This run uses the ASAP7 PDK with modified .lib files. The gates' delay, capacitance and power values were changed, so the results differ from those of the original ASAP7. The other PDK files (.lef, .gds, wire RC) are unchanged.

### src/rtl/axi_lite_reg_bridge_if.sv
// ----------------------------------------------------------------------------
// axi_lite_reg_bridge_if
//   AXI4-Lite bus bundle between a bus master and the register bridge.
//   Only the five channels' address/data/handshake/response signals are
//   carried; protection bits are not part of this bundle.
//
//   Parameters : ADDR_WIDTH (address width), DATA_WIDTH (data width, 32/64)
//   Channels   : AW (s_awaddr, s_awvalid, s_awready)
//                W  (s_wdata, s_wstrb, s_wvalid, s_wready)
//                B  (s_bresp, s_bvalid, s_bready)
//                AR (s_araddr, s_arvalid, s_arready)
//                R  (s_rdata, s_rresp, s_rvalid, s_rready)
//   Modports   : master (drives requests, accepts responses)
//                slave  (accepts requests, drives responses)
// ----------------------------------------------------------------------------
interface axi_lite_reg_bridge_if #(
    parameter int ADDR_WIDTH = 32,
    parameter int DATA_WIDTH = 32
);

    logic [ADDR_WIDTH-1:0]   s_awaddr;
    logic                    s_awvalid;
    logic                    s_awready;

    logic [DATA_WIDTH-1:0]   s_wdata;
    logic [DATA_WIDTH/8-1:0] s_wstrb;
    logic                    s_wvalid;
    logic                    s_wready;

    logic [1:0]              s_bresp;
    logic                    s_bvalid;
    logic                    s_bready;

    logic [ADDR_WIDTH-1:0]   s_araddr;
    logic                    s_arvalid;
    logic                    s_arready;

    logic [DATA_WIDTH-1:0]   s_rdata;
    logic [1:0]              s_rresp;
    logic                    s_rvalid;
    logic                    s_rready;

    modport master (
        output s_awaddr, s_awvalid, input  s_awready,
        output s_wdata, s_wstrb, s_wvalid, input  s_wready,
        input  s_bresp, s_bvalid, output s_bready,
        output s_araddr, s_arvalid, input  s_arready,
        input  s_rdata, s_rresp, s_rvalid, output s_rready
    );

    modport slave (
        input  s_awaddr, s_awvalid, output s_awready,
        input  s_wdata, s_wstrb, s_wvalid, output s_wready,
        output s_bresp, s_bvalid, input  s_bready,
        input  s_araddr, s_arvalid, output s_arready,
        output s_rdata, s_rresp, s_rvalid, input  s_rready
    );

endinterface

### src/rtl/axi_lite_reg_bridge.sv
// ----------------------------------------------------------------------------
// axi_lite_reg_bridge
//   AXI4-Lite slave front end for a register block. Each accepted write
//   becomes a one-cycle o_wr strobe with register index, data and byte
//   enables; each accepted read becomes a one-cycle o_rd strobe whose
//   combinational i_rdata is captured and returned on the R channel.
//   Reads and writes run in independent FSMs, one transaction in flight
//   per channel. Addresses outside the block get DECERR and no strobe.
//
//   Ports:
//     clk      : clock
//     nreset   : asynchronous active-low reset
//     s        : AXI4-Lite slave modport (AW/W/B/AR/R channels)
//     o_wr     : one-cycle write strobe to the register target
//     o_wreg   : write register index (qualified by o_wr)
//     o_wdata  : write data (qualified by o_wr)
//     o_wstrb  : write byte enables (qualified by o_wr)
//     o_rd     : one-cycle read strobe to the register target
//     o_rreg   : read register index (qualified by o_rd)
//     i_rdata  : target read data, combinational from o_rreg
// ----------------------------------------------------------------------------
module axi_lite_reg_bridge #(
    parameter int                    ADDR_WIDTH   = 32,
    parameter int                    DATA_WIDTH   = 32,
    parameter int                    R_ADDR_WIDTH = 4,
    parameter logic [ADDR_WIDTH-1:0] BASE_ADDR    = 32'h0000_0000,
    parameter logic [ADDR_WIDTH-1:0] BASE_MASK    = 32'hffff_ffc0
) (
    input  logic                      clk,
    input  logic                      nreset,
    axi_lite_reg_bridge_if.slave      s,
    output logic                      o_wr,
    output logic [R_ADDR_WIDTH-1:0]   o_wreg,
    output logic [DATA_WIDTH-1:0]     o_wdata,
    output logic [DATA_WIDTH/8-1:0]   o_wstrb,
    output logic                      o_rd,
    output logic [R_ADDR_WIDTH-1:0]   o_rreg,
    input  logic [DATA_WIDTH-1:0]     i_rdata
);

    localparam int STRB_WIDTH = DATA_WIDTH / 8;
    localparam int AL         = $clog2(STRB_WIDTH);

    localparam logic [1:0] RESP_OKAY   = 2'b00;
    localparam logic [1:0] RESP_DECERR = 2'b11;

    typedef enum logic [1:0] {W_IDLE, W_STROBE, W_RESP} wState_e;
    typedef enum logic [1:0] {R_IDLE, R_STROBE, R_RESP} rState_e;

    wState_e                 wState_q, wState_d;
    logic                    awHeld_q, awHeld_d;
    logic                    wHeld_q, wHeld_d;
    logic [ADDR_WIDTH-1:0]   awAddr_q, awAddr_d;
    logic [DATA_WIDTH-1:0]   wData_q, wData_d;
    logic [STRB_WIDTH-1:0]   wStrb_q, wStrb_d;
    logic                    wHit_q, wHit_d;
    logic                    awReady_q, awReady_d;
    logic                    wReady_q, wReady_d;
    logic                    bValid_q, bValid_d;
    logic [1:0]              bResp_q, bResp_d;
    logic                    wr_q, wr_d;
    logic [R_ADDR_WIDTH-1:0] wReg_q, wReg_d;
    logic [DATA_WIDTH-1:0]   oWdata_q, oWdata_d;
    logic [STRB_WIDTH-1:0]   oWstrb_q, oWstrb_d;

    rState_e                 rState_q, rState_d;
    logic                    rHit_q, rHit_d;
    logic                    arReady_q, arReady_d;
    logic                    rValid_q, rValid_d;
    logic [1:0]              rResp_q, rResp_d;
    logic [DATA_WIDTH-1:0]   rData_q, rData_d;
    logic                    rd_q, rd_d;
    logic [R_ADDR_WIDTH-1:0] rReg_q, rReg_d;

    logic                    arHitNow;

    // The read address is decoded straight off the bus on its handshake
    // cycle, so no read address register is needed.
    assign arHitNow = (s.s_araddr & BASE_MASK) == BASE_ADDR;

    // Write channel FSM. AW and W are collected independently in W_IDLE in
    // any order; each ready falls once its beat is held so a second beat
    // cannot overwrite it. Once both are held the strobe fields are loaded
    // for the single W_STROBE cycle, then B is presented until the master
    // accepts it, and only then are AW/W re-opened.
    always_comb begin
        wState_d  = wState_q;
        awHeld_d  = awHeld_q;
        wHeld_d   = wHeld_q;
        awAddr_d  = awAddr_q;
        wData_d   = wData_q;
        wStrb_d   = wStrb_q;
        wHit_d    = wHit_q;
        awReady_d = awReady_q;
        wReady_d  = wReady_q;
        bValid_d  = bValid_q;
        bResp_d   = bResp_q;
        wr_d      = 1'b0;
        wReg_d    = wReg_q;
        oWdata_d  = oWdata_q;
        oWstrb_d  = oWstrb_q;

        case (wState_q)
            W_IDLE: begin
                if (awReady_q && s.s_awvalid) begin
                    awHeld_d = 1'b1;
                    awAddr_d = s.s_awaddr;
                end
                if (wReady_q && s.s_wvalid) begin
                    wHeld_d = 1'b1;
                    wData_d = s.s_wdata;
                    wStrb_d = s.s_wstrb;
                end
                awReady_d = !awHeld_d;
                wReady_d  = !wHeld_d;
                if (awHeld_d && wHeld_d) begin
                    wState_d = W_STROBE;
                    wHit_d   = (awAddr_d & BASE_MASK) == BASE_ADDR;
                    if (wHit_d) begin
                        wr_d     = 1'b1;
                        wReg_d   = awAddr_d[R_ADDR_WIDTH+AL-1:AL];
                        oWdata_d = wData_d;
                        oWstrb_d = wStrb_d;
                    end
                end
            end
            W_STROBE: begin
                bValid_d = 1'b1;
                bResp_d  = wHit_q ? RESP_OKAY : RESP_DECERR;
                wState_d = W_RESP;
            end
            W_RESP: begin
                if (s.s_bready) begin
                    bValid_d  = 1'b0;
                    awHeld_d  = 1'b0;
                    wHeld_d   = 1'b0;
                    awReady_d = 1'b1;
                    wReady_d  = 1'b1;
                    wState_d  = W_IDLE;
                end
            end
            default: begin
                wState_d = W_IDLE;
            end
        endcase
    end

    // Read channel FSM. One AR is taken in R_IDLE and decoded immediately,
    // so o_rd/o_rreg appear in R_STROBE while the target drives i_rdata,
    // which is captured on that cycle's closing edge. The R beat is then
    // held until the master accepts it.
    always_comb begin
        rState_d  = rState_q;
        rHit_d    = rHit_q;
        arReady_d = arReady_q;
        rValid_d  = rValid_q;
        rResp_d   = rResp_q;
        rData_d   = rData_q;
        rd_d      = 1'b0;
        rReg_d    = rReg_q;

        case (rState_q)
            R_IDLE: begin
                arReady_d = 1'b1;
                if (arReady_q && s.s_arvalid) begin
                    arReady_d = 1'b0;
                    rHit_d    = arHitNow;
                    rState_d  = R_STROBE;
                    if (arHitNow) begin
                        rd_d   = 1'b1;
                        rReg_d = s.s_araddr[R_ADDR_WIDTH+AL-1:AL];
                    end
                end
            end
            R_STROBE: begin
                rValid_d = 1'b1;
                rResp_d  = rHit_q ? RESP_OKAY : RESP_DECERR;
                rData_d  = rHit_q ? i_rdata : '0;
                rState_d = R_RESP;
            end
            R_RESP: begin
                if (s.s_rready) begin
                    rValid_d  = 1'b0;
                    arReady_d = 1'b1;
                    rState_d  = R_IDLE;
                end
            end
            default: begin
                rState_d = R_IDLE;
            end
        endcase
    end

    // State and output registers. Reset clears everything, which also
    // abandons any transaction in flight; readies come back one cycle after
    // release because the idle states re-raise them from the cleared value.
    always_ff @(posedge clk or negedge nreset) begin
        if (!nreset) begin
            wState_q  <= W_IDLE;
            awHeld_q  <= 1'b0;
            wHeld_q   <= 1'b0;
            awAddr_q  <= '0;
            wData_q   <= '0;
            wStrb_q   <= '0;
            wHit_q    <= 1'b0;
            awReady_q <= 1'b0;
            wReady_q  <= 1'b0;
            bValid_q  <= 1'b0;
            bResp_q   <= 2'b00;
            wr_q      <= 1'b0;
            wReg_q    <= '0;
            oWdata_q  <= '0;
            oWstrb_q  <= '0;
            rState_q  <= R_IDLE;
            rHit_q    <= 1'b0;
            arReady_q <= 1'b0;
            rValid_q  <= 1'b0;
            rResp_q   <= 2'b00;
            rData_q   <= '0;
            rd_q      <= 1'b0;
            rReg_q    <= '0;
        end else begin
            wState_q  <= wState_d;
            awHeld_q  <= awHeld_d;
            wHeld_q   <= wHeld_d;
            awAddr_q  <= awAddr_d;
            wData_q   <= wData_d;
            wStrb_q   <= wStrb_d;
            wHit_q    <= wHit_d;
            awReady_q <= awReady_d;
            wReady_q  <= wReady_d;
            bValid_q  <= bValid_d;
            bResp_q   <= bResp_d;
            wr_q      <= wr_d;
            wReg_q    <= wReg_d;
            oWdata_q  <= oWdata_d;
            oWstrb_q  <= oWstrb_d;
            rState_q  <= rState_d;
            rHit_q    <= rHit_d;
            arReady_q <= arReady_d;
            rValid_q  <= rValid_d;
            rResp_q   <= rResp_d;
            rData_q   <= rData_d;
            rd_q      <= rd_d;
            rReg_q    <= rReg_d;
        end
    end

    assign s.s_awready = awReady_q;
    assign s.s_wready  = wReady_q;
    assign s.s_bvalid  = bValid_q;
    assign s.s_bresp   = bResp_q;
    assign s.s_arready = arReady_q;
    assign s.s_rvalid  = rValid_q;
    assign s.s_rresp   = rResp_q;
    assign s.s_rdata   = rData_q;

    assign o_wr    = wr_q;
    assign o_wreg  = wReg_q;
    assign o_wdata = oWdata_q;
    assign o_wstrb = oWstrb_q;
    assign o_rd    = rd_q;
    assign o_rreg  = rReg_q;

endmodule

### src/flat_wrapper.sv
// flat-port wrapper written by rule: the top's interface ports become plain ports
module axi_lite_reg_bridge_flat 
#(
    parameter int                    ADDR_WIDTH   = 32,
    parameter int                    DATA_WIDTH   = 32,
    parameter int                    R_ADDR_WIDTH = 4,
    parameter logic [ADDR_WIDTH-1:0] BASE_ADDR    = 32'h0000_0000,
    parameter logic [ADDR_WIDTH-1:0] BASE_MASK    = 32'hffff_ffc0
)
  (clk, nreset, o_wr, o_wreg, o_wdata, o_wstrb, o_rd, o_rreg, i_rdata, s_s_awaddr, s_s_awvalid, s_s_awready, s_s_wdata, s_s_wstrb, s_s_wvalid, s_s_wready, s_s_bresp, s_s_bvalid, s_s_bready, s_s_araddr, s_s_arvalid, s_s_arready, s_s_rdata, s_s_rresp, s_s_rvalid, s_s_rready);
  axi_lite_reg_bridge_if #(.ADDR_WIDTH(ADDR_WIDTH), .DATA_WIDTH(DATA_WIDTH)) s_i ();
  input  logic clk;
  input  logic nreset;
  output logic o_wr;
  output logic [R_ADDR_WIDTH-1:0] o_wreg;
  output logic [DATA_WIDTH-1:0] o_wdata;
  output logic [DATA_WIDTH/8-1:0] o_wstrb;
  output logic o_rd;
  output logic [R_ADDR_WIDTH-1:0] o_rreg;
  input  logic [DATA_WIDTH-1:0] i_rdata;
  input wire logic [$bits(s_i.s_awaddr)-1:0] s_s_awaddr;
  input wire logic [$bits(s_i.s_awvalid)-1:0] s_s_awvalid;
  output wire logic [$bits(s_i.s_awready)-1:0] s_s_awready;
  input wire logic [$bits(s_i.s_wdata)-1:0] s_s_wdata;
  input wire logic [$bits(s_i.s_wstrb)-1:0] s_s_wstrb;
  input wire logic [$bits(s_i.s_wvalid)-1:0] s_s_wvalid;
  output wire logic [$bits(s_i.s_wready)-1:0] s_s_wready;
  output wire logic [$bits(s_i.s_bresp)-1:0] s_s_bresp;
  output wire logic [$bits(s_i.s_bvalid)-1:0] s_s_bvalid;
  input wire logic [$bits(s_i.s_bready)-1:0] s_s_bready;
  input wire logic [$bits(s_i.s_araddr)-1:0] s_s_araddr;
  input wire logic [$bits(s_i.s_arvalid)-1:0] s_s_arvalid;
  output wire logic [$bits(s_i.s_arready)-1:0] s_s_arready;
  output wire logic [$bits(s_i.s_rdata)-1:0] s_s_rdata;
  output wire logic [$bits(s_i.s_rresp)-1:0] s_s_rresp;
  output wire logic [$bits(s_i.s_rvalid)-1:0] s_s_rvalid;
  input wire logic [$bits(s_i.s_rready)-1:0] s_s_rready;
  assign s_i.s_awaddr = s_s_awaddr;
  assign s_i.s_awvalid = s_s_awvalid;
  assign s_s_awready = s_i.s_awready;
  assign s_i.s_wdata = s_s_wdata;
  assign s_i.s_wstrb = s_s_wstrb;
  assign s_i.s_wvalid = s_s_wvalid;
  assign s_s_wready = s_i.s_wready;
  assign s_s_bresp = s_i.s_bresp;
  assign s_s_bvalid = s_i.s_bvalid;
  assign s_i.s_bready = s_s_bready;
  assign s_i.s_araddr = s_s_araddr;
  assign s_i.s_arvalid = s_s_arvalid;
  assign s_s_arready = s_i.s_arready;
  assign s_s_rdata = s_i.s_rdata;
  assign s_s_rresp = s_i.s_rresp;
  assign s_s_rvalid = s_i.s_rvalid;
  assign s_i.s_rready = s_s_rready;
  axi_lite_reg_bridge #(.ADDR_WIDTH(ADDR_WIDTH), .DATA_WIDTH(DATA_WIDTH), .R_ADDR_WIDTH(R_ADDR_WIDTH), .BASE_ADDR(BASE_ADDR), .BASE_MASK(BASE_MASK)) u_core (.clk(clk), .nreset(nreset), .s(s_i), .o_wr(o_wr), .o_wreg(o_wreg), .o_wdata(o_wdata), .o_wstrb(o_wstrb), .o_rd(o_rd), .o_rreg(o_rreg), .i_rdata(i_rdata));
endmodule
### config.mk
export PLATFORM = asap7
export DESIGN_NAME = axi_lite_reg_bridge_flat
export DESIGN_NICKNAME = d
export VERILOG_FILES = /design/src/rtl/axi_lite_reg_bridge_if.sv /design/src/rtl/axi_lite_reg_bridge.sv /design/src/flat_wrapper.sv
export SDC_FILE = /design/constraint.sdc
export NUM_CORES = 1
export LEC_CHECK = 0
export BC_NLDM_LIB_FILES = /design/modified/asap7sc7p5t_AO_RVT_FF_nldm_211120.lib /design/modified/asap7sc7p5t_INVBUF_RVT_FF_nldm_220122.lib /design/modified/asap7sc7p5t_OA_RVT_FF_nldm_211120.lib /design/modified/asap7sc7p5t_SIMPLE_RVT_FF_nldm_211120.lib /design/modified/asap7sc7p5t_SEQ_RVT_FF_nldm_220123.lib
export CAP_MARGIN = 5
export CORE_ASPECT_RATIO = 1.1
export CORE_MARGIN = 3
export CORE_UTILIZATION = 30
export CORNER = BC
export CTS_BUF_LIST = BUFx4_ASAP7_75t_R BUFx8_ASAP7_75t_R
export CTS_CLUSTER_DIAMETER = 25
export DETAILED_ROUTE_END_ITERATION = 10
export DONT_BUFFER_PORTS = 1
export GPL_ROUTABILITY_DRIVEN = 0
export HOLD_SLACK_MARGIN = 12.0
export PLACE_DENSITY = 0.58
export SLEW_MARGIN = 20
export SYNTH_ARGS = -nofsm -noshare
export SYNTH_HDL_FRONTEND = slang
export SYNTH_SLANG_ARGS = --single-unit
### constraint.sdc
# times in ps, capacitances in fF
create_clock -name clk -period 320 [get_ports clk]
set_input_delay 16 -clock clk [delete_from_list [all_inputs] [get_ports clk]]
set_output_delay 16 -clock clk [all_outputs]
set_load 0.5 [all_outputs]
### asap7_excerpts/config.mk
# From asap7/config.mk (excerpt)
# A value set with ?= is a default, which the design's own settings replace.
export DONT_USE_CELLS          = *x1p*_ASAP7* *xp*_ASAP7*
export DONT_USE_CELLS          += SDF* ICG*
export IO_PLACER_H             ?= M4
export IO_PLACER_V             ?= M5
export PLACE_DENSITY ?= 0.60
export MIN_ROUTING_LAYER       ?= M2
export MIN_CLK_ROUTING_LAYER   ?= M4
export MAX_ROUTING_LAYER       ?= M7
### asap7_excerpts/tech.lef
# From asap7/lef/asap7_tech_1x_201209.lef (excerpt)
LAYER M2
  TYPE ROUTING ;
  DIRECTION HORIZONTAL ;
  WIDTH 0.018 ;
  PITCH 0.045 0.036 ;
END M2
LAYER M3
  TYPE ROUTING ;
  DIRECTION VERTICAL ;
  PITCH 0.036 ;
  WIDTH 0.018 ;
END M3
LAYER M4
  TYPE ROUTING ;
  DIRECTION HORIZONTAL ;
  PITCH 0.048 ;
  WIDTH 0.024 ;
END M4
LAYER M5
  TYPE ROUTING ;
  DIRECTION VERTICAL ;
  PITCH 0.048 ;
  WIDTH 0.024 ;
END M5
LAYER M6
  TYPE ROUTING ;
  DIRECTION HORIZONTAL ;
  PITCH 0.064 ;
  WIDTH 0.032 ;
END M6
LAYER M7
  TYPE ROUTING ;
  DIRECTION VERTICAL ;
  PITCH 0.064 ;
  WIDTH 0.032 ;
  TYPE ROUTING ;
  DIRECTION VERTICAL ;
END M7
# From asap7/lef/asap7sc7p5t_28_R_1x_220121a.lef (excerpt)
SITE asap7sc7p5t
  CLASS CORE ;
  SIZE 0.054 BY 0.270 ;
END asap7sc7p5t
### asap7_excerpts/setRC.tcl
# From asap7/setRC.tcl (excerpt)
# kohm/um and fF/um, for estimates until the routed wires are extracted.
set_layer_rc -layer M2 -resistance 4.62311E-02 -capacitance 1.84542E-01
set_layer_rc -layer M3 -resistance 3.63251E-02 -capacitance 1.53955E-01
set_layer_rc -layer M4 -resistance 2.03083E-02 -capacitance 1.89434E-01
set_layer_rc -layer M5 -resistance 1.93005E-02 -capacitance 1.71593E-01
set_layer_rc -layer M6 -resistance 1.18619E-02 -capacitance 1.76146E-01
set_layer_rc -layer M7 -resistance 1.25311E-02 -capacitance 1.47030E-01
set_wire_rc -signal -resistance 3.23151E-02 -capacitance 1.73323E-01
set_wire_rc -clock -resistance 5.13971E-02 -capacitance 1.44549E-01
### asap7_excerpts/modified/cells.lib
/* modified .lib (not the original values) */
/* Excerpt of the modified library that the flow read. It holds, for a selection of cell families,
   the type with the most instances after synthesis of the first run. It also covers part of the
   worst setup path after synthesis of the first run. Delay tables are given for some arcs of that
   path, cut to the rows and columns near its slews and loads. Where several tables fit an arc's
   edges, the slowest sets its delay; tables that set no delay on this path are left out. Further
   tables are examples, with their first few index points only. All files have the units and
   conditions of the first. Everything else is left out. */
/* /design/modified/asap7sc7p5t_AO_RVT_FF_nldm_211120.lib (modified) */
library (asap7sc7p5t_AO_RVT_FF_nldm_211120) {
  delay_model : table_lookup;
  capacitive_load_unit (1,ff);
  leakage_power_unit : "1pW";
  time_unit : "1ps";
  voltage_unit : "1V";
  input_threshold_pct_fall : 50;
  input_threshold_pct_rise : 50;
  nom_voltage : 0.77;
  output_threshold_pct_fall : 50;
  output_threshold_pct_rise : 50;
  slew_lower_threshold_pct_fall : 10;
  slew_lower_threshold_pct_rise : 10;
  slew_upper_threshold_pct_fall : 90;
  slew_upper_threshold_pct_rise : 90;
  lu_table_template (delay_template_7x7_x1) {
    variable_1 : input_net_transition;
    variable_2 : total_output_net_capacitance;
  }
  power_lut_template (power_template_7x7_x1) {
    variable_1 : input_transition_time;
    variable_2 : total_output_net_capacitance;
  }
  cell (AO21x1_ASAP7_75t_R) {
    area : 0.08748;
    leakage_power () {
      value : 186.174;
    }
    pin (Y) {
      direction : output;
      function : "(A1 * A2) + (B)";
      max_capacitance : 46.08;
      timing () {
        related_pin : "A1";
        timing_sense : positive_unate;
        timing_type : combinational;
        cell_rise (delay_template_7x7_x1) {
          index_1 ("5, 10");
          index_2 ("0.72, 1.44");
          values ( \
            "22.5191, 26.6733", \
            "24.1225, 28.2836" \
          );
        }
      }
      internal_power () {
        related_pin : "B";
        when : "(!A1 * !A2)";
        rise_power (power_template_7x7_x1) {
          index_1 ("5, 10, 20");
          index_2 ("0.72, 1.44");
          values ( \
            "0.0772291, 0.0808623", \
            "0.0735208, 0.0765105", \
            "0.0713496, 0.0740596" \
          );
        }
      }
    }
    pin (A1) {
      direction : input;
      capacitance : 0.620008;
    }
    pin (A2) {
      direction : input;
      capacitance : 0.634173;
    }
    pin (B) {
      direction : input;
      capacitance : 0.634463;
    }
  }
}
/* /design/modified/asap7sc7p5t_INVBUF_RVT_FF_nldm_220122.lib (modified) */
library (asap7sc7p5t_INVBUF_RVT_FF_nldm_211120) {
  lu_table_template (delay_template_7x7_x1) {
    variable_1 : input_net_transition;
    variable_2 : total_output_net_capacitance;
  }
  cell (BUFx2_ASAP7_75t_R) {
    area : 0.0729;
    leakage_power () {
      value : 125.249;
    }
    pin (Y) {
      direction : output;
      function : "A";
      max_capacitance : 92.16;
    }
    pin (A) {
      direction : input;
      capacitance : 0.588583;
    }
  }
  cell (BUFx3_ASAP7_75t_R) {
    area : 0.08748;
    pin (Y) {
      direction : output;
      function : "A";
      max_capacitance : 92.16;
      timing () {
        related_pin : "A";
        timing_sense : positive_unate;
        timing_type : combinational;
        cell_fall (delay_template_7x7_x1) {
          index_1 ("5, 10, 20");
          index_2 ("5.76, 11.52, 23.04, 46.08");
          values ( \
            "16.9972, 21.9388, 31.2873, 49.721", \
            "18.6537, 23.5973, 32.9599, 51.4019", \
            "21.8319, 26.7887, 36.1437, 54.5663" \
          );
        }
      }
    }
    pin (A) {
      direction : input;
      capacitance : 0.707383;
    }
  }
  cell (INVx1_ASAP7_75t_R) {
    area : 0.04374;
    leakage_power () {
      value : 88.3899;
    }
    pin (Y) {
      direction : output;
      function : "!A";
      max_capacitance : 46.08;
      timing () {
        related_pin : "A";
        timing_sense : negative_unate;
        timing_type : combinational;
        cell_fall (delay_template_7x7_x1) {
          index_1 ("40, 80");
          index_2 ("2.88, 5.76");
          values ( \
            "17.9465, 26.1599", \
            "23.0602, 34.2018" \
          );
        }
      }
    }
    pin (A) {
      direction : input;
      capacitance : 0.806785;
    }
  }
}
/* /design/modified/asap7sc7p5t_OA_RVT_FF_nldm_211120.lib (modified) */
library (asap7sc7p5t_OA_RVT_FF_nldm_211120) {
  lu_table_template (delay_template_7x7_x1) {
    variable_1 : input_net_transition;
    variable_2 : total_output_net_capacitance;
  }
  power_lut_template (power_template_7x7_x1) {
    variable_1 : input_transition_time;
    variable_2 : total_output_net_capacitance;
  }
  cell (OA21x2_ASAP7_75t_R) {
    area : 0.10206;
    leakage_power () {
      value : 290.063;
    }
    pin (Y) {
      direction : output;
      function : "(A1 * B) + (A2 * B)";
      max_capacitance : 92.16;
      timing () {
        related_pin : "B";
        timing_sense : positive_unate;
        timing_type : combinational;
        when : "(A1 * !A2)";
        cell_rise (delay_template_7x7_x1) {
          index_1 ("10, 20");
          index_2 ("1.44, 2.88");
          values ( \
            "28.2789, 32.4852", \
            "31.2371, 35.4375" \
          );
        }
      }
      internal_power () {
        related_pin : "B";
        when : "(!A1 * A2)";
        rise_power (power_template_7x7_x1) {
          index_1 ("5, 10, 20");
          index_2 ("1.44, 2.88");
          values ( \
            "0.172458, 0.180439", \
            "0.167772, 0.175223", \
            "0.163994, 0.169326" \
          );
        }
      }
    }
    pin (A1) {
      direction : input;
      capacitance : 0.513236;
    }
    pin (A2) {
      direction : input;
      capacitance : 0.538247;
    }
    pin (B) {
      direction : input;
      capacitance : 0.528146;
    }
  }
}
/* /design/modified/asap7sc7p5t_SIMPLE_RVT_FF_nldm_211120.lib (modified) */
library (asap7sc7p5t_SIMPLE_RVT_FF_nldm_250407) {
  lu_table_template (delay_template_7x7) {
    variable_1 : input_net_transition;
    variable_2 : total_output_net_capacitance;
  }
  cell (AND2x2_ASAP7_75t_R) {
    area : 0.08748;
    pin (Y) {
      direction : output;
      function : "(A * B)";
      max_capacitance : 92.16;
      timing () {
        related_pin : "A";
        timing_sense : positive_unate;
        timing_type : combinational;
        cell_fall (delay_template_7x7) {
          index_1 ("20, 40");
          index_2 ("1.44, 2.88, 5.76");
          values ( \
            "23.5807, 26.267, 30.8412", \
            "29.8471, 32.6519, 37.3258" \
          );
        }
      }
    }
    pin (A) {
      direction : input;
      capacitance : 0.503319;
    }
    pin (B) {
      direction : input;
      capacitance : 0.51354;
    }
  }
  cell (AND3x1_ASAP7_75t_R) {
    area : 0.08748;
    cell_leakage_power : 96.0786;
    leakage_power () {
      value : 96.0786;
    }
    pin (Y) {
      direction : output;
      function : "(A * B * C)";
      max_capacitance : 46.08;
    }
    pin (A) {
      direction : input;
      capacitance : 0.581457;
    }
    pin (B) {
      direction : input;
      capacitance : 0.545078;
    }
    pin (C) {
      direction : input;
      capacitance : 0.574421;
    }
  }
  cell (NAND2x1_ASAP7_75t_R) {
    area : 0.08748;
    cell_leakage_power : 143.125;
    leakage_power () {
      value : 143.125;
    }
    pin (Y) {
      direction : output;
      function : "(!A) + (!B)";
      max_capacitance : 46.08;
      timing () {
        related_pin : "B";
        timing_sense : negative_unate;
        timing_type : combinational;
        cell_rise (delay_template_7x7) {
          index_1 ("20, 40");
          index_2 ("0.72, 1.44");
          values ( \
            "12.4573, 15.9216", \
            "16.5288, 21.0676" \
          );
        }
      }
    }
    pin (A) {
      direction : input;
      capacitance : 1.1653;
    }
    pin (B) {
      direction : input;
      capacitance : 1.16699;
    }
  }
  cell (NOR2x1_ASAP7_75t_R) {
    area : 0.08748;
    cell_leakage_power : 70.1855;
    leakage_power () {
      value : 70.1855;
    }
    pin (Y) {
      direction : output;
      function : "(!A * !B)";
      max_capacitance : 46.08;
      timing () {
        related_pin : "A";
        timing_sense : negative_unate;
        timing_type : combinational;
        cell_rise (delay_template_7x7) {
          index_1 ("5, 10, 20");
          index_2 ("0.72, 1.44, 2.88");
          values ( \
            "9.40427, 12.0226, 17.1436", \
            "11.0935, 13.7954, 18.942", \
            "13.2697, 16.4911, 22.2099" \
          );
        }
      }
    }
    pin (A) {
      direction : input;
      capacitance : 1.01318;
    }
    pin (B) {
      direction : input;
      capacitance : 1.0269;
    }
  }
  cell (OR4x1_ASAP7_75t_R) {
    area : 0.10206;
    cell_leakage_power : 131.8;
    leakage_power () {
      value : 131.8;
    }
    pin (Y) {
      direction : output;
      function : "(A) + (B) + (C) + (D)";
      max_capacitance : 46.08;
    }
    pin (A) {
      direction : input;
      capacitance : 0.670069;
    }
    pin (B) {
      direction : input;
      capacitance : 0.625918;
    }
    pin (C) {
      direction : input;
      capacitance : 0.624581;
    }
    pin (D) {
      direction : input;
      capacitance : 0.643052;
    }
  }
  cell (OR5x1_ASAP7_75t_R) {
    area : 0.11664;
    pin (Y) {
      direction : output;
      function : "(A) + (B) + (C) + (D) + (E)";
      max_capacitance : 46.08;
      timing () {
        related_pin : "B";
        timing_sense : positive_unate;
        timing_type : combinational;
        cell_fall (delay_template_7x7) {
          index_1 ("5, 10, 20, 40");
          index_2 ("0.72, 1.44");
          values ( \
            "50.819, 56.6689", \
            "52.5787, 58.4121", \
            "56.3879, 62.2262", \
            "63.8454, 69.7638" \
          );
        }
      }
    }
    pin (A) {
      direction : input;
      capacitance : 0.578687;
    }
    pin (B) {
      direction : input;
      capacitance : 0.532928;
    }
    pin (C) {
      direction : input;
      capacitance : 0.530883;
    }
    pin (D) {
      direction : input;
      capacitance : 0.531298;
    }
    pin (E) {
      direction : input;
      capacitance : 0.572882;
    }
  }
  cell (TIEHIx1_ASAP7_75t_R) {
    area : 0.04374;
    cell_leakage_power : 1.48754;
    leakage_power () {
      value : 1.48754;
    }
    pin (H) {
      direction : output;
      function : "1";
    }
  }
}
/* /design/modified/asap7sc7p5t_SEQ_RVT_FF_nldm_220123.lib (modified) */
library (asap7sc7p5t_SEQ_RVT_FF_nldm_220123) {
  lu_table_template (delay_template_7x7) {
    variable_1 : input_net_transition;
    variable_2 : total_output_net_capacitance;
  }
  power_lut_template (passive_power_template_7x1) {
    variable_1 : input_transition_time;
  }
  cell (DFFASRHQNx1_ASAP7_75t_R) {
    area : 0.37908;
    leakage_power () {
      value : 442.357;
    }
    pin (QN) {
      direction : output;
      function : "IQN";
      max_capacitance : 46.08;
      timing () {
        related_pin : "CLK";
        timing_sense : non_unate;
        timing_type : rising_edge;
        cell_rise (delay_template_7x7) {
          index_1 ("5, 10");
          index_2 ("2.88, 5.76, 11.52");
          values ( \
            "72.2364, 87.3341, 113.016", \
            "74.6201, 89.7147, 115.455" \
          );
        }
      }
    }
    pin (CLK) {
      direction : input;
      capacitance : 0.483026;
      internal_power () {
        when : "(!D * !RESETN * !SETN * !QN)";
        rise_power (passive_power_template_7x1) {
          index_1 ("5, 10, 20");
          values ( \
            "0.264255, 0.260431, 0.256728" \
          );
        }
      }
    }
    pin (D) {
      direction : input;
      capacitance : 0.598492;
    }
    pin (RESETN) {
      direction : input;
      capacitance : 0.770793;
    }
    pin (SETN) {
      direction : input;
      capacitance : 1.11788;
    }
    ff (IQN,IQNN) {
      clear : "!SETN";
      clocked_on : "CLK";
      next_state : "!D";
      preset : "!RESETN";
    }
  }
}
(results with the modified .lib)
* Word-level counts from Yosys, hierarchy flattened
Index checks and enable logic that the tools add are counted.
** Storage, ports and cells
- Flip-flop bits (word level) :: 161
- Output and inout bits :: 87
** Cells by class
- Eq/ne operators :: 8
- Muxes and demuxes :: 35
- Reduce and logical (&&, ||, !) cells :: 24
** Operators by type and width (number)
- 32-bit two-way mux :: 4
- 32-bit logical NOT :: 2
- 2-bit AND reduction :: 8
- 1-bit two-way mux :: 15
- 1-bit case mux with 2 select lines :: 7
- 2-bit two-way mux :: 6
- 2-bit case mux with 3 select lines :: 2
- 2-bit nonzero test :: 4
- 3-bit AND reduction :: 2
- 2-bit by 1-bit equality test with 1-bit output, second input constant :: 2
- 2-bit equality test, second input constant :: 2
- 1-bit logical AND :: 4
- 2-bit logical NOT :: 2
- 4-bit two-way mux :: 1
- 2-bit by 1-bit != test with 1-bit output, second input constant :: 2
- 2-bit != test, second input constant :: 2
- 1-bit logical NOT :: 2

* Logic depth before layout (Yosys ltp)
Gate-level depths: netlist of the first run.
- Depth in word-level cells :: 7
- Gate-level depth with buffers :: 9
- Mapped depth without buffers :: 6

* Worst setup path after synthesis of the first run
No wires, ideal clock.
- Path kind :: register to register
- Start :: register u_core.awReady_q, in the netlist u_core.s.s_awready
- End :: register u_core.oWdata_q[0], in the netlist u_core.o_wdata[0]
- Data arrival time :: 330.0 ps
- Required time :: 296.6 ps
- Path slack :: -33.5 ps
- Cell stages (with the launch flop) :: 10
- Buffers on the path :: 3
- Clock period less this slack :: 353.5 ps
- Cells stage by stage :: DFFASRHQNx1 INVx1 AND2x2 BUFx2 OA21x2 OR5x1 BUFx2 BUFx3 NAND2x1 OA21x2
** Between the ends
- Longest elaborated chain between the ends :: 5
** Ends and longest elaborated chain
- start, declared :: RTL line axi_lite_reg_bridge.sv:57 : logic awReady_q, awReady_d;
- start signal, assigned :: RTL line axi_lite_reg_bridge.sv:230 : awReady_q <= awReady_d;
- 1-bit logical AND (*) :: RTL line axi_lite_reg_bridge.sv:105 : if (awReady_q && s.s_awvalid) begin
- 32-bit two-way mux or 1-bit two-way mux (tied branches) :: RTL line axi_lite_reg_bridge.sv:105
- 32-bit two-way mux or 1-bit two-way mux (tied branches) :: RTL line axi_lite_reg_bridge.sv:103 : case (wState_q)
- 32-bit logical NOT or 1-bit logical AND (tied branches) :: RTL line axi_lite_reg_bridge.sv:118, axi_lite_reg_bridge.sv:116
- 3-bit AND reduction (no line) (*)
- end signal, assigned :: RTL line axi_lite_reg_bridge.sv:236 : oWdata_q <= oWdata_d;
- end, declared :: RTL line axi_lite_reg_bridge.sv:63 : logic [DATA_WIDTH-1:0] oWdata_q, oWdata_d;
Mark *: on every way between the ends. The rest lies on a longest branch, timed or not. The select of a mux whose other input is x is not followed.
A chain may end at the register's enable or synchronous reset.

* Worst setup path after layout of the first run
- Start :: register u_core.awReady_q, in the netlist u_core.s.s_awready
- End :: register u_core.wReg_q[0], in the netlist u_core.o_wreg[0]
** Between the ends
- Longest elaborated chain between the ends :: 5
** Ends and longest elaborated chain
- 1-bit logical AND (*) :: RTL line axi_lite_reg_bridge.sv:105
- 32-bit two-way mux or 1-bit two-way mux (tied branches) :: RTL line axi_lite_reg_bridge.sv:105
- 32-bit two-way mux or 1-bit two-way mux (tied branches) :: RTL line axi_lite_reg_bridge.sv:103
- 32-bit logical NOT or 1-bit logical AND (tied branches) :: RTL line axi_lite_reg_bridge.sv:118, axi_lite_reg_bridge.sv:116
- 3-bit AND reduction (no line)
- end signal, assigned :: RTL line axi_lite_reg_bridge.sv:235 : wReg_q <= wReg_d;
- end, declared :: RTL line axi_lite_reg_bridge.sv:62 : logic [R_ADDR_WIDTH-1:0] wReg_q, wReg_d;
Marks and branches as above.

* Cells and area after synthesis of the first run, for the excerpt's cell types
** Cells by type
- DFFASRHQNx1 :: number 159, area of all instances 60.274 µm²
- AO21x1 :: number 103, area of all instances 9.010 µm²
- INVx1 :: number 94, area of all instances 4.112 µm²
- OA21x2 :: number 90, area of all instances 9.185 µm²
- NAND2x1 :: number 87, area of all instances 7.611 µm²
- NOR2x1 :: number 68, area of all instances 5.949 µm²
- BUFx2 :: number 40, area of all instances 2.916 µm²
- AND3x1 :: number 33, area of all instances 2.887 µm²
- OR4x1 :: number 15, area of all instances 1.531 µm²
- AND2x2 :: number 9, area of all instances 0.787 µm²
- OR5x1 :: number 4, area of all instances 0.467 µm²
- BUFx3 :: number 4, area of all instances 0.350 µm²
- TIEHIx1 :: number 1, area of all instances 0.044 µm²
- other types (11) :: number 29, area of all instances 3.120 µm²
- all cells :: number 736, area of all instances 108.242 µm²

* Worst setup path after synthesis of the first run, arc by arc
No wires, ideal clock.
** Start of the path
- Path kind :: register to register
- Clock arrival at the launching flip-flop :: 0.0 ps
** Arc by arc
- DFFASRHQNx1 :: timing arc CLK to QN, transitions rise to rise, slew at the input 0.0 ps, fanout 6, load capacitance 4.73 fF, arc delay 79.5 ps, arrival at the output 79.5 ps
- INVx1 :: timing arc A to Y, transitions rise to fall, slew at the input 59.2 ps, fanout 5, load capacitance 3.22 fF, arc delay 21.5 ps, arrival at the output 101.1 ps
- AND2x2 :: timing arc A to Y, transitions fall to fall, slew at the input 27.2 ps, fanout 3, load capacitance 1.61 fF, arc delay 26.2 ps, arrival at the output 127.2 ps
- BUFx2 :: timing arc A to Y, transitions fall to fall, slew at the input 9.8 ps, fanout 10, load capacitance 7.82 fF, arc delay 24.1 ps, arrival at the output 151.4 ps
- OA21x2 :: timing arc A1 to Y, transitions fall to fall, slew at the input 22.9 ps, fanout 2, load capacitance 1.16 fF, arc delay 33.4 ps, arrival at the output 184.8 ps
- OR5x1 :: timing arc B to Y, transitions fall to fall, slew at the input 12.6 ps, fanout 1, load capacitance 0.59 fF, arc delay 52.5 ps, arrival at the output 237.3 ps
- BUFx2 :: timing arc A to Y, transitions fall to fall, slew at the input 20.1 ps, fanout 9, load capacitance 6.35 fF, arc delay 25.7 ps, arrival at the output 263.0 ps
- BUFx3 :: timing arc A to Y, transitions fall to fall, slew at the input 19.4 ps, fanout 10, load capacitance 11.67 fF, arc delay 26.7 ps, arrival at the output 289.7 ps
- NAND2x1 :: timing arc B to Y, transitions fall to rise, slew at the input 23.0 ps, fanout 1, load capacitance 0.53 fF, arc delay 12.1 ps, arrival at the output 301.8 ps
- OA21x2 :: timing arc B to Y, transitions rise to rise, slew at the input 18.2 ps, fanout 1, load capacitance 0.60 fF, arc delay 28.2 ps, arrival at the output 330.0 ps
** At the end point
- Data arrival time :: 330.0 ps
- Required time :: 296.6 ps
- Path slack :: -33.5 ps

(results with the modified .lib)
==> flow_metrics.env, run 1 <==
export IMPL_grt_overflow=0
export IMPL_power_density_nw_per_um2=15500
export IMPL_synth_seq_area_share=0.557
export IMPL_core_area_sq_um=351
export IMPL_maxSlewViolCount=0
export IMPL_layout_nets=1532
export IMPL_outcome="complete, but fails checks"
export IMPL_num_io_pins=226
export IMPL_syn_avg_cell_area_sq_um=0.147
export IMPL_die_h_um=25.9
export IMPL_setup_viol=40
export IMPL_leakage_nw=167
export IMPL_fin_crit_ps=347
export IMPL_cts_tree="done"
export IMPL_cts_made_buffers=17
export IMPL_layout_common_cells="BUFx2, DFFASRHQNx1, TIEHIx1, AO21x1, INVx1"
export IMPL_grt_max_degree=160
export IMPL_instances_no_fill=1550
export IMPL_period_share=1.08
export IMPL_dieArea_sq_um=625
export IMPL_finalHoldViolCount=0
export IMPL_place_inst=1039
export IMPL_fmax_mhz=2880
export IMPL_relSlewSlack=0.307
export IMPL_dieWidth_um=24.1
export IMPL_vias=9124
export IMPL_yosysWarningCount=1
export IMPL_antenna_cells=0
export IMPL_grt_use_total=0.0563
export IMPL_setup_slack_ps=-26.7
export IMPL_peakVddDrop_mv=4.06
export IMPL_syn_to_final_growth_pct=48.3
export IMPL_h_tree_depth=4
export IMPL_worst_pin_slew_ps=222
export IMPL_whs_ps=4.17
export IMPL_crit_path_max_fanout=18
export IMPL_end_kind="flop"
export IMPL_clkTransAtPathRegs_ps=16
export IMPL_fin_skew_ps=3.72
export IMPL_violations="negative setup slack"
export IMPL_num_rows=72
export IMPL_layout_commonest_cell="BUFx2"
export IMPL_antenna_left=0
export IMPL_grt_first_pass_wirelength_um=4390
export IMPL_worstSkewPairLatency_ps=63
export IMPL_worstPathRequired_ps=363
export IMPL_wirelength_um=3160
export IMPL_drive_gt1_frac=0.472
export IMPL_fillCellCount=1664
export IMPL_ys_types=24
export IMPL_min_path_type="in -> reg"
export IMPL_cts_sinks=159
export IMPL_worstSetupStartpointType="flop"
export IMPL_syn_area_sq_um=108
export IMPL_ff2ff_setup_slack_ps=-27
export IMPL_synth_seq_cells=159
export IMPL_worstSetupPathType="reg -> reg"
export IMPL_post_dp_hpwl_um=2070
export IMPL_via_per_inst=5.89
export IMPL_drc_errors=0
export IMPL_routedWlPerCell_um=2.04
export IMPL_drtIter0Drc=159
export IMPL_cap_violations=0
export IMPL_firstDrtPassIters=4
export IMPL_grt_pass1_vias=7639
export IMPL_syn_instance_count=736
export IMPL_rsz0062_at_grt="true"
export IMPL_cts_path_max_buffers=2
export IMPL_port_buffers=0
export IMPL_cts_root_buf="BUFx4"
export IMPL_arrival_ps=389
export IMPL_initial_core_util=0.309
[area by class of cell]
| class | count | area (sq um) | area share |
|---|---|---|---|
| repair buffers | 524 | 40.2 | 0.250 |
| clock inverters | 13 | 0.933 | 0.00581 |
| inverters | 95 | 4.17 | 0.0260 |
| multi-input cells | 437 | 40.6 | 0.253 |
| flip-flops and latches | 159 | 60.3 | 0.375 |
| tie cells | 159 | 6.95 | 0.0433 |
| clock buffers | 19 | 3.18 | 0.0198 |
| well taps | 144 | 4.20 | 0.0262 |
[Yosys cell counts]
| library cell | number | area [sq um] |
|---|---|---|
| AND2x2 | 9 | 0.787 |
| AND3x1 | 33 | 2.89 |
| AND4x1 | 6 | 0.612 |
| AND5x1 | 1 | 0.117 |
| AO21x1 | 103 | 9.01 |
| AO21x2 | 4 | 0.408 |
| AOI21x1 | 3 | 0.350 |
| AOI22x1 | 2 | 0.292 |
| BUFx2 | 40 | 2.92 |
| BUFx3 | 4 | 0.350 |
| DFFASRHQNx1 | 159 | 60.3 |
| INVx1 | 94 | 4.11 |
| INVx2 | 1 | 0.0583 |
| NAND2x1 | 87 | 7.61 |
| NAND3x1 | 1 | 0.160 |
| NOR2x1 | 68 | 5.95 |
| NOR3x1 | 1 | 0.160 |
| OA21x2 | 90 | 9.19 |
| OAI21x1 | 3 | 0.350 |
| OR2x2 | 1 | 0.0875 |
| OR3x1 | 6 | 0.525 |
| OR4x1 | 15 | 1.53 |
| OR5x1 | 4 | 0.467 |
| TIEHIx1 | 1 | 0.0437 |
[path summary, 6_finish.rpt]
check | start | endpoint | depth (start not counted)
worst max-delay path | u_core.s.s_awready$_DFFE_PN0P_ | u_core.o_wreg[0]$_DFFE_PN0P_ | 8
worst min-delay path | i_rdata[22] | u_core.s.s_rdata[22]$_DFFE_PN0P_ | 5
worst max register to register | u_core.s.s_awready$_DFFE_PN0P_ | u_core.o_wreg[0]$_DFFE_PN0P_ | 8
worst min register to register | u_core.wHeld_q$_DFFE_PN0P_ | u_core.wHeld_q$_DFFE_PN0P_ | 1
max in group asynchronous | nreset | u_core.wData_q[2]$_DFFE_PN0P_ | 7
min in group asynchronous | nreset | u_core.wData_q[22]$_DFFE_PN0P_ | 6
[state kept, by name (all words and copies together), names as in the netlist, 2 cells and up]
signal / count
u_core.s.s_rdata: 32
u_core.o_rreg: 4
u_core.o_wstrb: 4
u_core.wStrb_q: 4
u_core.o_wreg: 4
u_core.o_wdata: 32
u_core.wData_q: 32
u_core.rState_q: 2
u_core.awAddr_q: 30
u_core.wState_q: 2
[stage by stage]
| step | total power [mW] | worst slack (ps) | TNS (ps) | area, sq um | utilization |
|---|---|---|---|---|---|
| 5_1_grt | 2.62 | -35.8 | -1321 | 161 | 0.458 |
| 3_3_place_gp | 1.67 | -18.6 | -659 | 121 | 0.344 |
| 6_report | 2.50 | -26.7 | -937 | 161 | 0.458 |
| 2_1_floorplan | 1.53 | -13.9 | -537 | 116 | - |
| 3_5_place_dp | 1.68 | -21.7 | -774 | 121 | 0.344 |
| 4_1_cts | 2.34 | -25.2 | -943 | 141 | 0.403 |
[timing repair]
action | in CTS | in global routing
hold buffers | 217 | 259
endpoints found under the hold margin | 316 | 166
pin swaps | 0 | 0
setup buffers | 2 | 0
gates cloned | 0 | 0
endpoints found under the setup margin | 40 | 41
[power breakdown]
group	switching (mW)	internal [mW]
Sequential	0.132	0.715
Clock	0.290	0.179
Combinational	0.579	0.601
Total	1.00	1.49
[cell families (layout without fill, tap and decap cells)]
| logic type | Yosys count | in the layout | synth area share |
|---|---|---|---|
| and+or+nand+nor | 232 | 232 | 0.193 |
| AOI/OAI and AO/OA | 205 | 205 | 0.181 |
| other | 1 | 159 | 0.000404 |
| DFF | 159 | 159 | 0.557 |
| buffers and inverters | 139 | 651 | 0.0687 |
[routing by layer]
metal / share of wire / wire (um) / global-route usage / vias up
M4: 0.16 / 521 / 0.0496 / 138
M1: - / - / - / 3539
M5: 0.057 / 180 / 0.0268 / 0
M6: 0 / 0 / 0 / 0
M2: 0.34 / 1070 / 0.109 / 4867
M7: 0 / 0 / 0 / -
M3: 0.44 / 1390 / 0.0956 / 580
[worst max-delay path: stages (launching register included)]
cell and delay [ps]:
DFFASRHQNx1 68, BUFx3 21, OR5x1 47, OA21x2 28, OR5x2 69, BUFx6f 23
BUFx6f 22, NAND2x1 13, OA21x2 29
No activity file was read; power rests on OpenSTA's default activity.
==> inputs of run 2 (changes only) <==
Settings changed: CTS_BUF_LIST BUFx4_ASAP7_75t_R BUFx8_ASAP7_75t_R to default, SKIP_CTS_REPAIR_TIMING from default to 1.
(results with the modified .lib)
==> flow_metrics.env, run 2 (synthesized netlist as in run 1, its figures left out) <==
export IMPL_antenna_cells=0
export IMPL_firstDrtPassIters=4
export IMPL_worstSetupStartpointType="flop"
export IMPL_finalHoldViolCount=125
export IMPL_drc_errors=0
export IMPL_internal_power_mw=1.45
export IMPL_setup_slack_ps=-24.4
export IMPL_dieArea_sq_um=625
export IMPL_die_h_um=25.9
export IMPL_port_buffers=0
export IMPL_cts_root_buf="BUFx4"
export IMPL_swShare=0.392
export IMPL_grt_overflow=0
export IMPL_grt_max_degree=160
export IMPL_arrival_ps=391
export IMPL_num_rows=72
export IMPL_setup_viol=40
export IMPL_initial_core_util=0.309
export IMPL_utilization=0.406
export IMPL_end_kind="flop"
export IMPL_via_per_inst=6.15
export IMPL_post_dp_hpwl_um=2070
export IMPL_peakVddDrop_mv=4.15
export IMPL_power_switching_mw=0.933
export IMPL_period_share=1.08
export IMPL_clkPwrFrac=0.239
export IMPL_routedWlPerCell_um=2.25
export IMPL_violations="negative hold slack, negative setup slack"
export IMPL_outcome="complete, but fails checks"
export IMPL_vias=7918
export IMPL_clkTransAtPathRegs_ps=15
export IMPL_layout_nets=1270
export IMPL_worst_pin_slew_ps=258
export IMPL_worstPathRequired_ps=367
export IMPL_layout_common_cells="BUFx2, DFFASRHQNx1, TIEHIx1, AO21x1, INVx1"
export IMPL_grt_first_pass_wirelength_um=4030
export IMPL_leakage_nw=150
export IMPL_worstSkewPairLatency_ps=68
export IMPL_drive_gt1_frac=0.351
export IMPL_h_tree_depth=4
export IMPL_wl_m4_um=498
export IMPL_drtIter0Drc=197
export IMPL_cts_sinks=159
export IMPL_fmax_mhz=2900
export IMPL_routed_wl_m3_um=1180
export IMPL_maxSlewViolCount=0
export IMPL_relSlewSlack=0.194
export IMPL_core_area_sq_um=351
export IMPL_fin_skew_ps=4.21
export IMPL_rsz0062_at_grt="true"
export IMPL_power_density_nw_per_um2=16700
export IMPL_ff2ff_setup_slack_ps=-24
export IMPL_min_path_type="in -> reg"
export IMPL_seqPwrFrac=0.356
export IMPL_layout_commonest_cell="BUFx2"
export IMPL_cap_violations=0
export IMPL_grt_pass1_vias=6514
export IMPL_dieWidth_um=24.1
export IMPL_crit_path_max_fanout=18
export IMPL_cts_tree="done"
export IMPL_syn_to_final_growth_pct=31.5
export IMPL_cts_path_max_buffers=2
export IMPL_fin_crit_ps=344
export IMPL_wirelength_um=2890
export IMPL_whs_ps=-33.5
export IMPL_cts_made_buffers=17
export IMPL_antenna_left=0
export IMPL_wl_m2_um=1020
export IMPL_combPwrFrac=0.405
export IMPL_grt_use_total=0.0527
export IMPL_num_io_pins=226
export IMPL_worstSetupPathType="reg -> reg"
==> run 2: cell types whose count changed in the layout (fill, tap and decap cells not counted), sizes merged <==
| cell | before | now |
|---|---|---|
| BUF | 543 | 285 |
| INV | 108 | 104 |
==> run 2: worst max-delay path, cell delays in order, from the launching register on <==
cell	delay, ps
DFFASRHQNx1	67
BUFx3	21
OR5x1	47
OA21x2	28
OR5x2	69
BUFx6f	22
BUFx6f	21
NAND2x1	13
OA21x2	29
==> run 2: area by class of cell <==
class,count,area [sq um]
fillers,1694,208
flip-flops and latches,159,60.3
multi-input cells,437,40.6
repair buffers,262,20.8
tie cells,159,6.95
clock buffers,23,4.55
well taps,144,4.20
inverters,95,4.17
clock inverters,9,0.700
==> run 2: layer usage <==
metal | track usage | vias up | part of all wire
M7 | 0 | - | 0
M6 | 0 | 0 | 0
M5 | 0.0295 | 0 | 0.064
M3 | 0.0830 | 482 | 0.41
M2 | 0.0963 | 4300 | 0.35
M4 | 0.0573 | 121 | 0.17
M1 | - | 3015 | -
==> run 2: worst paths after layout <==
kind,from,endpoint,depth (start not counted)
max,u_core.s.s_awready$_DFFE_PN0P_,u_core.o_wreg[1]$_DFFE_PN0P_,8
min,s_s_wdata[1],u_core.wData_q[1]$_DFFE_PN0P_,2
max reg2reg,u_core.s.s_awready$_DFFE_PN0P_,u_core.o_wreg[1]$_DFFE_PN0P_,8
min reg2reg,u_core.wHeld_q$_DFFE_PN0P_,u_core.wHeld_q$_DFFE_PN0P_,1
max in group asynchronous,nreset,u_core.awAddr_q[13]$_DFFE_PN0P_,8
min in group asynchronous,nreset,u_core.s.s_rdata[9]$_DFFE_PN0P_,7
==> run 2: per-stage QoR <==
stage	instances	TNS (ps)	area [sq um]	setup WS, ps	total power [mW]
6_report	1288	-843	142	-24.4	2.38
5_1_grt	1288	-1303	142	-34.5	2.49
4_1_cts	1071	-986	126	-26.9	2.26
3_5_place_dp	1039	-774	121	-21.7	1.68
3_3_place_gp	1039	-659	121	-18.6	1.67
2_1_floorplan	894	-537	116	-13.9	1.53
==> run 2: power groups by stage <==
stage                     clock (mW)  combinational, mW  sequential, mW
final                          0.570              0.965           0.847
after global routing           0.607               1.03           0.858
after CTS                      0.584              0.827           0.847
after global placement             0              0.818           0.856
after floorplan                    0              0.675           0.859
after detailed placement           0              0.824           0.857
